--- src/rtl/rr_arb_pkg.sv ---
// rr_arb_pkg
//   Shared definitions for the round-robin arbiter:
//     - arb_state_t : arbiter FSM states (IDLE, GNT)
//     - MAX_W       : widest requester vector the index encoder handles
//     - onehot_to_idx(): converts a one-hot vector to its bit index
package rr_arb_pkg;

    localparam int MAX_W = 32;

    typedef enum logic {
        IDLE = 1'b0,
        GNT  = 1'b1
    } arb_state_t;

    // OR-ing the index of every set bit gives the exact index for a
    // one-hot input and 0 for an all-zero input, with no priority chain.
    function automatic int unsigned onehot_to_idx(input logic [MAX_W-1:0] oh);
        int unsigned idx;
        idx = 0;
        for (int i = 0; i < MAX_W; i++) begin
            if (oh[i]) begin
                idx = idx | unsigned'(i);
            end
        end
        return idx;
    endfunction

endpackage

--- src/rtl/rr_arb_if.sv ---
// rr_arb_if
//   Request/grant handshake between the requester side and the arbiter.
//   Signals:
//     i_req     [W]     per-requester request level
//     i_ack             resource accepts the current grant
//     i_lock            (only with RR_ARB_LOCK_EN) keep grant after ack
//     o_gnt_vld         a grant is outstanding
//     o_gnt     [W]     one-hot grant
//     o_gnt_idx [IDX_W] encoded grant index
//   Modports: master (requester/resource side), slave (arbiter side).
//   Optional feature macro: RR_ARB_LOCK_EN.
interface rr_arb_if #(
    parameter int W = 4
);
    localparam int IDX_W = $clog2(W);

    logic [W-1:0]     i_req;
    logic             i_ack;
    logic             o_gnt_vld;
    logic [W-1:0]     o_gnt;
    logic [IDX_W-1:0] o_gnt_idx;

`ifdef RR_ARB_LOCK_EN
    logic             i_lock;

    modport master (
        output i_req, i_ack, i_lock,
        input  o_gnt_vld, o_gnt, o_gnt_idx
    );

    modport slave (
        input  i_req, i_ack, i_lock,
        output o_gnt_vld, o_gnt, o_gnt_idx
    );
`else
    modport master (
        output i_req, i_ack,
        input  o_gnt_vld, o_gnt, o_gnt_idx
    );

    modport slave (
        input  i_req, i_ack,
        output o_gnt_vld, o_gnt, o_gnt_idx
    );
`endif

endinterface

--- src/rtl/rr_arb_pri.sv ---
// rr_arb_pri
//   Fixed-priority one-hot selector: the lowest-index set bit of i_req
//   wins. Output is one-hot, or zero when no bit is set.
//   Ports:
//     i_req [W]  candidate requests
//     o_sel [W]  one-hot selection
module rr_arb_pri #(
    parameter int W = 4
) (
    input  logic [W-1:0] i_req,
    output logic [W-1:0] o_sel
);

    // x & -x isolates the lowest set bit.
    assign o_sel = i_req & (~i_req + W'(1));

endmodule

--- src/rtl/rr_arb.sv ---
// rr_arb
//   Registered round-robin arbiter sharing one resource among W
//   requesters. A grant is held until acknowledged; on ack the winner
//   becomes lowest priority and a new winner is chosen in the same cycle,
//   giving one grant per cycle under continuous acks.
//   Ports:
//     clk     clock, rising edge
//     arst_n  asynchronous active-low reset
//     bus     rr_arb_if.slave handshake (i_req, i_ack, [i_lock],
//             o_gnt_vld, o_gnt, o_gnt_idx)
//   Optional feature macro: RR_ARB_LOCK_EN (ack with i_lock=1 keeps the
//   current grant without rotating priority).
module rr_arb
    import rr_arb_pkg::*;
#(
    parameter int W = 4
) (
    input  logic     clk,
    input  logic     arst_n,
    rr_arb_if.slave  bus
);

    localparam int IDX_W = $clog2(W);

    arb_state_t       state_q, state_d;
    logic [IDX_W-1:0] ptr_q, ptr_d;
    logic [W-1:0]     gnt_q, gnt_d;
    logic             vld_q, vld_d;
    logic [IDX_W-1:0] idx_q, idx_d;

    logic [IDX_W-1:0] arb_ptr;
    logic [W-1:0]     arb_req;
    logic [W-1:0]     mask;
    logic [W-1:0]     sel_masked;
    logic [W-1:0]     sel_unmasked;
    logic [W-1:0]     sel;
    logic [IDX_W-1:0] sel_idx;
    logic             rotate_ack;

    // An ack in GNT re-arbitrates as if ptr had already moved to the
    // winner and the winner's request were gone, so both are substituted
    // here rather than waiting a cycle for the registers to update.
    always_comb begin
        arb_ptr = ptr_q;
        arb_req = bus.i_req;
        if (state_q == GNT) begin
            arb_ptr = idx_q;
            arb_req = bus.i_req & ~gnt_q;
        end
        mask = '0;
        for (int i = 0; i < W; i++) begin
            mask[i] = (i > int'(arb_ptr));
        end
    end

    rr_arb_pri #(.W(W)) u_pri_masked (
        .i_req (arb_req & mask),
        .o_sel (sel_masked)
    );

    rr_arb_pri #(.W(W)) u_pri_unmasked (
        .i_req (arb_req),
        .o_sel (sel_unmasked)
    );

    // Requesters above the pointer win first; when none remain (including
    // the ptr=W-1 case where the mask is empty) fall back to the plain
    // lowest-index winner.
    assign sel     = (|sel_masked) ? sel_masked : sel_unmasked;
    assign sel_idx = IDX_W'(onehot_to_idx(MAX_W'(sel)));

`ifdef RR_ARB_LOCK_EN
    assign rotate_ack = bus.i_ack && !bus.i_lock;
`else
    assign rotate_ack = bus.i_ack;
`endif

    // Next-state logic: everything holds unless an arbitration point
    // (request in IDLE, or a rotating ack in GNT) is reached.
    always_comb begin
        state_d = state_q;
        ptr_d   = ptr_q;
        gnt_d   = gnt_q;
        vld_d   = vld_q;
        idx_d   = idx_q;
        unique case (state_q)
            IDLE: begin
                if (|bus.i_req) begin
                    gnt_d   = sel;
                    vld_d   = 1'b1;
                    idx_d   = sel_idx;
                    state_d = GNT;
                end
            end
            GNT: begin
                if (rotate_ack) begin
                    ptr_d = idx_q;
                    if (|sel) begin
                        gnt_d = sel;
                        idx_d = sel_idx;
                    end else begin
                        gnt_d   = '0;
                        vld_d   = 1'b0;
                        idx_d   = '0;
                        state_d = IDLE;
                    end
                end
            end
            default: begin
                state_d = IDLE;
            end
        endcase
    end

    // State and output registers; reset clears an outstanding grant
    // immediately and restores requester 0 as highest priority.
    always_ff @(posedge clk or negedge arst_n) begin
        if (!arst_n) begin
            state_q <= IDLE;
            ptr_q   <= IDX_W'(W - 1);
            gnt_q   <= '0;
            vld_q   <= 1'b0;
            idx_q   <= '0;
        end else begin
            state_q <= state_d;
            ptr_q   <= ptr_d;
            gnt_q   <= gnt_d;
            vld_q   <= vld_d;
            idx_q   <= idx_d;
        end
    end

    assign bus.o_gnt     = gnt_q;
    assign bus.o_gnt_vld = vld_q;
    assign bus.o_gnt_idx = idx_q;

    // Protocol expectations on the requester side and output invariants.
    a_gnt_onehot : assert property (@(posedge clk) disable iff (!arst_n)
        $onehot0(gnt_q));

    a_vld_matches : assert property (@(posedge clk) disable iff (!arst_n)
        vld_q == (|gnt_q));

    a_ack_only_granted : assert property (@(posedge clk) disable iff (!arst_n)
        bus.i_ack |-> vld_q);

    a_req_held : assert property (@(posedge clk) disable iff (!arst_n)
        (vld_q && !bus.i_ack) |-> ((bus.i_req & gnt_q) == gnt_q));

    a_gnt_stable : assert property (@(posedge clk) disable iff (!arst_n)
        (vld_q && !bus.i_ack) |=> $stable(gnt_q));

endmodule
--- src/flat_wrapper.sv ---
// flat-port wrapper written by rule: the top's interface ports become plain ports
module rr_arb_flat import rr_arb_pkg::*;
#(
    parameter int W = 4
)
  (clk, arst_n, bus_i_req, bus_i_ack, bus_o_gnt_vld, bus_o_gnt, bus_o_gnt_idx);
  rr_arb_if #(.W(W)) bus_i ();
  input  logic clk;
  input  logic arst_n;
  input wire logic [$bits(bus_i.i_req)-1:0] bus_i_req;
  input wire logic [$bits(bus_i.i_ack)-1:0] bus_i_ack;
  output wire logic [$bits(bus_i.o_gnt_vld)-1:0] bus_o_gnt_vld;
  output wire logic [$bits(bus_i.o_gnt)-1:0] bus_o_gnt;
  output wire logic [$bits(bus_i.o_gnt_idx)-1:0] bus_o_gnt_idx;
  assign bus_i.i_req = bus_i_req;
  assign bus_i.i_ack = bus_i_ack;
  assign bus_o_gnt_vld = bus_i.o_gnt_vld;
  assign bus_o_gnt = bus_i.o_gnt;
  assign bus_o_gnt_idx = bus_i.o_gnt_idx;
  rr_arb #(.W(W)) u_core (.clk(clk), .arst_n(arst_n), .bus(bus_i));
endmodule
--- config.mk ---
export PLATFORM = asap7
export DESIGN_NAME = rr_arb_flat
export DESIGN_NICKNAME = d
export VERILOG_FILES = /design/src/rtl/rr_arb_pkg.sv /design/src/rtl/rr_arb_if.sv /design/src/rtl/rr_arb_pri.sv /design/src/rtl/rr_arb.sv /design/src/flat_wrapper.sv
export SDC_FILE = /design/constraint.sdc
export NUM_CORES = 1
export LEC_CHECK = 0
export BUFFER_PORTS_ARGS = -buffer_cell BUFx2_ASAP7_75t_R
export CORE_ASPECT_RATIO = 0.75
export CORE_MARGIN = 1
export CORE_UTILIZATION = 35
export CORNER = TC
export CTS_CLUSTER_DIAMETER = 25
export DETAILED_ROUTE_END_ITERATION = 8
export GPL_TIMING_DRIVEN = 0
export PLACE_DENSITY = 0.55
export SETUP_SLACK_MARGIN = 50.0
export SYNTH_ARGS = -nofsm -noshare
export SYNTH_HDL_FRONTEND = slang
export SYNTH_SLANG_ARGS = --single-unit
export TNS_END_PERCENT = 10
--- constraint.sdc ---
# times in ps, capacitances in fF
create_clock -name clk -period 350 [get_ports clk]
set_clock_uncertainty 20 [all_clocks]
set_input_delay 35 -clock clk [delete_from_list [all_inputs] [get_ports clk]]
set_output_delay 35 -clock clk [all_outputs]
set_load 2 [all_outputs]
==> metrics.txt, run 1 <==
maximum fanout along the worst path 10; CTS H-tree lvls 1; synth-to-layout area growth 26.8%; NumNets Final 117; worst path required time 353 ps; CP endpoint u_core.bus.o_gnt_vld; final setup TNS 0 ps; vias in the first global route 787; Yosys reg bits 10; Routed Antenna Nets 0; combinational power share 59.2%; reg2reg end u_core.bus.o_gnt_vld; Slew HR 78.4%; largest net degree at the start of global routing 11; GRT Total Usage 5.18%; critical path launch point type flip-flop; Sink Count 10; CP arrival 278 ps; root buffer cell BUFx2; Crit. End Element flip-flop; die width 8.39 microns; Core Area 29.0 sq um; status completed; post-CTS sizing 0; Final HPWL DP 161 microns; register-to-register setup slack 75 ps; Ys Warns 1; initial DRC count 15; CTS Buf Count 3; fraction of layout cells with a size suffix above 1 44.0%; Syn Inst Count 81; Lkg Pwr 9.09 nW; synth top area cells DFFASRHQNx1 35%, OA21x2 10%, NAND2x1 9.0%, AND2x2 5.7%, AOI211x1 4.9%; Worst-path clk slew 23 ps; Remaining Overflow, GRT 0; overall power 0.000260 W; Fmax 3.64 GHz; final hold viol count 0; Seq/Total Area, Yosys 35.4%; via count 790; worst r2r path cells 6; Synth cell types 23; worst skew pair latency 41 ps; Max Root-Sink Buffers 2; Int Pwr 0.000153 W; minimum clock period 275 ps; Placer Congestion 0.476; Die ar. 56.9 sq um; Critical path origin u_core.state_q; max_cap viols 0; Sw Ratio 41.3%; Synth area leader DFFASRHQNx1; # rows 17; I/O pins 14; initial core utilization 36.9%; PwrDens 19200 mW/mm^2; # port buffers 13; first-pass GRT wire length 354 microns; Slew @ Worst Pin 69.1 ps; Die H 6.79 microns; fin. max-slew vios 0; WS Path Type flip-flop to flip-flop; Tcrit/Tclk final 78.6%; total net switching power 0.000108 W; RSZ-0062 raised after global routing false; worst IR drop on VDD 2.68 mV; vias per inst 5.52; cell area after synthesis 10.7 sq um; Avg WL per Cell 1.45 microns; CTS tree built; sequential share of power 28.8%; Setup Buffers After CTS 0; clock power share 12.0%; smallest hold slack 1.37 ps; # setup viols final 0; routed wire length 208 microns; Pre-Repair DR Iteration Count 3; # DRC 0; syn avg cell area 0.132 sq um; FILL cells 166; reg-to-reg startpoint u_core.state_q; share of the synthesized area in the top cell type 35.4%; Hold Crit Class primary input to async pin; Post-Route Utilization 46.8%; n_diodes 0
==> layer usage <==
| metal | wire, microns | part of all wire (%) | GRT usage [%] |
|---|---|---|---|
| M2 | 88 | 42 | 11.3 |
| M3 | 94 | 45 | 9.61 |
| M4 | 15 | 7.2 | 3.14 |
| M5 | 8 | 3.8 | 1.39 |
| M6 | 0 | 0 | 0 |
| M7 | 0 | 0 | 0 |
==> worst max-delay path: stages (launching register included) <==
cell and delay [ps]:
DFFASRHQNx1 71, BUFx6f 32, NAND2x2 14, OAI21x1 31
AO221x1 45, AND5x2 28, AOI21x1 13
==> Yosys cell counts <==
| master | n |
|---|---|
| AO221x1 | 1 |
| AO21x1 | 4 |
| NAND2x2 | 1 |
| OAI21x1 | 4 |
| AOI211x1 | 3 |
| INVx1 | 9 |
| OA211x2 | 1 |
| AOI21x1 | 2 |
| AO32x1 | 1 |
| NAND2x1 | 11 |
| OR2x2 | 3 |
| OA21x2 | 11 |
| BUFx6f | 2 |
| TIEHIx1 | 1 |
| OR4x1 | 2 |
| DFFASRHQNx1 | 10 |
| AND2x2 | 7 |
| AND3x1 | 1 |
| BUFx4f | 1 |
| AND5x2 | 1 |
| NOR2x1 | 3 |
| INVx2 | 1 |
| AO21x2 | 1 |
==> logic make-up (layout without fill, tap and decap cells) <==
| family | after synthesis | after routing | synth area share, % |
|---|---|---|---|
| AOI/OAI and AO/OA | 28 | 28 | 29.7 |
| buffers and inverters | 13 | 32 | 8.04 |
| DFF | 10 | 10 | 35.4 |
| other | 1 | 10 | 0.409 |
| and+or+nand+nor | 29 | 29 | 26.4 |
==> layout by cell type (no fill, tap or decap) <==
cell,n
AND2x2,7
AND3x1,1
AND5x2,1
AO21x1,4
AO21x2,1
AO221x1,1
AO32x1,1
AOI211x1,3
AOI21x1,2
BUFx2,18
BUFx4f,1
BUFx6f,2
BUFx8,1
DFFASRHQNx1,10
INVx1,9
INVx2,1
NAND2x1,11
NAND2x2,1
NOR2x1,3
OA211x2,1
OA21x2,11
OAI21x1,4
OR2x2,3
OR4x1,2
TIEHIx1,10
==> cell type report <==
type	instances	area [sq um]	share of cell area, %
flip-flops and latches	10	3.79	27.9
repair buffers	15	1.09	8.06
tie cells	10	0.437	3.22
plain buffers	3	0.408	3.01
multi-input cells	57	6.01	44.3
well taps	34	0.991	7.30
clock buffers	4	0.394	2.90
inverters	10	0.452	3.33
==> power by group through the flow <==
stage                     registers, W  clock network, W  logic, W
after floorplan              0.0000741                 0  0.000129
after global placement       0.0000756                 0  0.000154
after detailed placement     0.0000760                 0  0.000154
after CTS                    0.0000750         0.0000318  0.000155
after global routing         0.0000764         0.0000326  0.000163
final                        0.0000749         0.0000314  0.000154
==> timing repair <==
action,4_1_cts,5_1_grt
setup endpoints to repair,0,0
hold buffers,2,0
hold endpoints to repair,10,0
==> registers in the layout, indices dropped and copies added, names as in the netlist <==
| name | count |
|---|---|
| u_core.bus.o_gnt | 4 |
| u_core.bus.o_gnt_idx | 2 |
| u_core.bus.o_gnt_vld | 1 |
| u_core.ptr_q | 2 |
| u_core.state_q | 1 |
==> worst min-delay path by stage <==
stage	end	depth (start not counted)
after floorplan	u_core.ptr_q[0]	0
after global placement	u_core.state_q	1
after detailed placement	u_core.state_q	1
after CTS	u_core.state_q	3
after global routing	u_core.state_q	3
final	u_core.state_q	3
==> per-stage QoR <==
step | std cells | worst slack (ps) | cell area, sq um
6_report | 143 | 75.0 | 13.6
5_1_grt | 143 | 66.8 | 13.6
4_1_cts | 143 | 75.1 | 13.6
3_5_place_dp | 137 | 74.7 | 13.0
3_3_place_gp | 137 | 75.4 | 13.0
2_1_floorplan | 90 | 88.1 | 11.1
Note: power is estimated with default switching activity, not from simulation.
==> run 2, diff against run 1 <==
Settings changed: PLACE_DENSITY 0.55 to 0.57.
Clock period 350 ps to 247 ps, I/O delays scaled along.
==> run 2 against run 1 <==
Effect of this change: critical path depth unchanged; non-clock buffer count grew 4; fmax rose by 2.7%; global-route usage decreased by 0.18 points; the run now ends with negative setup slack unresolved; clock-buffer cell count fell by 1; cell count increased by 2.1%; largest power group unchanged; via count up 1.0%; worst setup slack worse by 96 ps; core utilization rose by 0.96 points.
==> metrics.txt, run 2 (synthesis results as in run 1) <==
status finished with violations; failing checks negative setup slack; PnR worst setup slack -20.9 ps (-95.9 ps); minimum clock period 268 ps (-7.14 ps); commonest cells after routing, fill and taps aside 15 x BUFx2, 11 x OA21x2, 11 x NAND2x1; # port buffers 13 (unchanged); PwrDens 26800 mW/mm^2 (+40%); buffers and inverters on the worst path 1 (unchanged); crit-path max cell delay 69 ps (about the same); critical path launch point type flip-flop; vias in the first global route 809 (+2.8%); Sink Count 10 (unchanged); WS Path Type flip-flop to flip-flop; Slew HR 84.1% (+5.7 points); Post-Route Utilization 47.8% (+0.96 points); most common cell after layout, fill and taps aside BUFx2; I/O pins 14 (unchanged); largest net degree at the start of global routing 11 (unchanged); fin. max-slew vios 0 (unchanged); max FFs per register 4 (unchanged); Final HPWL DP 156 microns (-3.1%); Slew @ Worst Pin 51.0 ps (-18.1 ps); # rows 17 (unchanged); crit-path cells BUFx6f, OR2x2, AO21x2, AO221x1, AND5x2, AOI21x1; final setup TNS -126 ps (-126 ps); # DRC 0 (unchanged); Tcrit/Tclk final 108% (+30 points); vias per inst 5.47 (-1.1%); initial core utilization 36.9% (unchanged); worst path required time 250 ps (-103 ps); fraction of layout cells with a size suffix above 1 45.5% (+1.5 points); # setup viols final 8 (+8); Die ar. 56.9 sq um (unchanged); root buffer cell BUFx2; NumNets Final 121 (+3.4%); FILL cells 172 (+3.6%); CTS H-tree lvls 1 (unchanged); Fmax 3.73 GHz (+2.7%); Worst-path clk slew 20 ps (-3 ps); Routed Antenna Nets 0 (unchanged); maximum fanout along the worst path 9 (-1); via count 798 (+1.0%); Remaining Overflow, GRT 0 (unchanged); Crit. End Element flip-flop; routed wire length 199 microns (-4.3%); initial DRC count 16 (+1); CP arrival 271 ps (-7 ps); worst IR drop on VDD 3.85 mV (+44%); final hold viol count 0 (unchanged); Max Root-Sink Buffers 2 (unchanged); RSZ-0062 raised after global routing true; smallest hold slack 4.23 ps (+2.86 ps); Die H 6.79 microns (unchanged); slowest stage cell on the critical path DFFASRHQNx1; Placer Congestion 0.458 (-3.8%); Pre-Repair DR Iteration Count 2 (-1); Top delay family on crit path compound AO/OA/AOI/OAI gates; CTS tree built; CTS Buf Count 3 (unchanged); Hold Crit Class primary input to flip-flop; max_cap viols 0 (unchanged); synth-to-layout area growth 29.4%; Core Area 29.0 sq um (unchanged); n_diodes 0 (unchanged); Lkg Pwr 9.55 nW (+5.0%); die width 8.39 microns (unchanged); GRT Total Usage 5.00% (-0.18 points); first-pass GRT wire length 340 microns (-4.0%); worst skew pair latency 40 ps (about the same); Avg WL per Cell 1.36 microns (-6.3%)
## run 2: layer usage
layer  global-route usage, %  vias up  routed length [microns]
M7                         0        -                        0
M6                         0        0                        0
M5                      1.47        0                        8
M4                      2.62       10                       12
M3                      9.13       29                       89
M2                      11.3      434                       88
M1                         -      325                        -
## run 2: final cells by class
class | count | area (sq um) | share of cell area (%)
Multi-Input combinational cell | 57 | 6.01 | 43.4
Tap cell | 34 | 0.991 | 7.16
Tie cell | 10 | 0.437 | 3.16
Sequential cell | 10 | 3.79 | 27.4
Timing Repair Buffer | 19 | 1.55 | 11.2
Clock buffer | 3 | 0.219 | 1.58
Inverter | 10 | 0.452 | 3.26
Buffer | 3 | 0.408 | 2.95
## run 2: per-stage QoR
step                      cell area [sq um]  power, W  worst slack, ps  std cells
after floorplan                        11.1  0.000288            -14.9         90
after global placement                 13.0  0.000325            -26.3        137
after detailed placement               13.0  0.000326            -27.0        137
after CTS                              13.8  0.000371            -21.4        146
after global routing                   13.9  0.000387            -29.1        146
final                                  13.9  0.000371            -20.9        146
## run 2: worst min-delay path, cell delays in order
cell and delay, ps:
BUFx2 14, NAND2x1 14, OA21x2 27
## run 2: path summary, 6_finish.rpt
kind	slack, ps	cells after the start	startpoint	to
max	-21	6	u_core.state_q	u_core.state_q
min	4	3	bus_i_ack	u_core.ptr_q[1]
max reg2reg	-21	6	u_core.state_q	u_core.state_q
min reg2reg	38	1	u_core.bus.o_gnt_vld	u_core.bus.o_gnt_vld
max in group asynchronous	160	4	arst_n	u_core.ptr_q[0]
min in group asynchronous	8	4	arst_n	u_core.bus.o_gnt_vld
## run 2: power by group
group | switching (W) | internal (W) | leakage [nW]
registers | 0.0000233 | 0.0000828 | 1.81
clock network | 0.0000162 | 0.0000125 | 0.205
logic | 0.000113 | 0.000123 | 7.53
total | 0.000152 | 0.000219 | 9.55
## run 2: timing repair
item	4_1_cts	5_1_grt
setup endpoints to repair	12	14
hold buffers	3	0
gates cloned	0	0
setup buffers	3	0
hold endpoints to repair	10	0
resized for setup	4	1
pin swaps	4	1
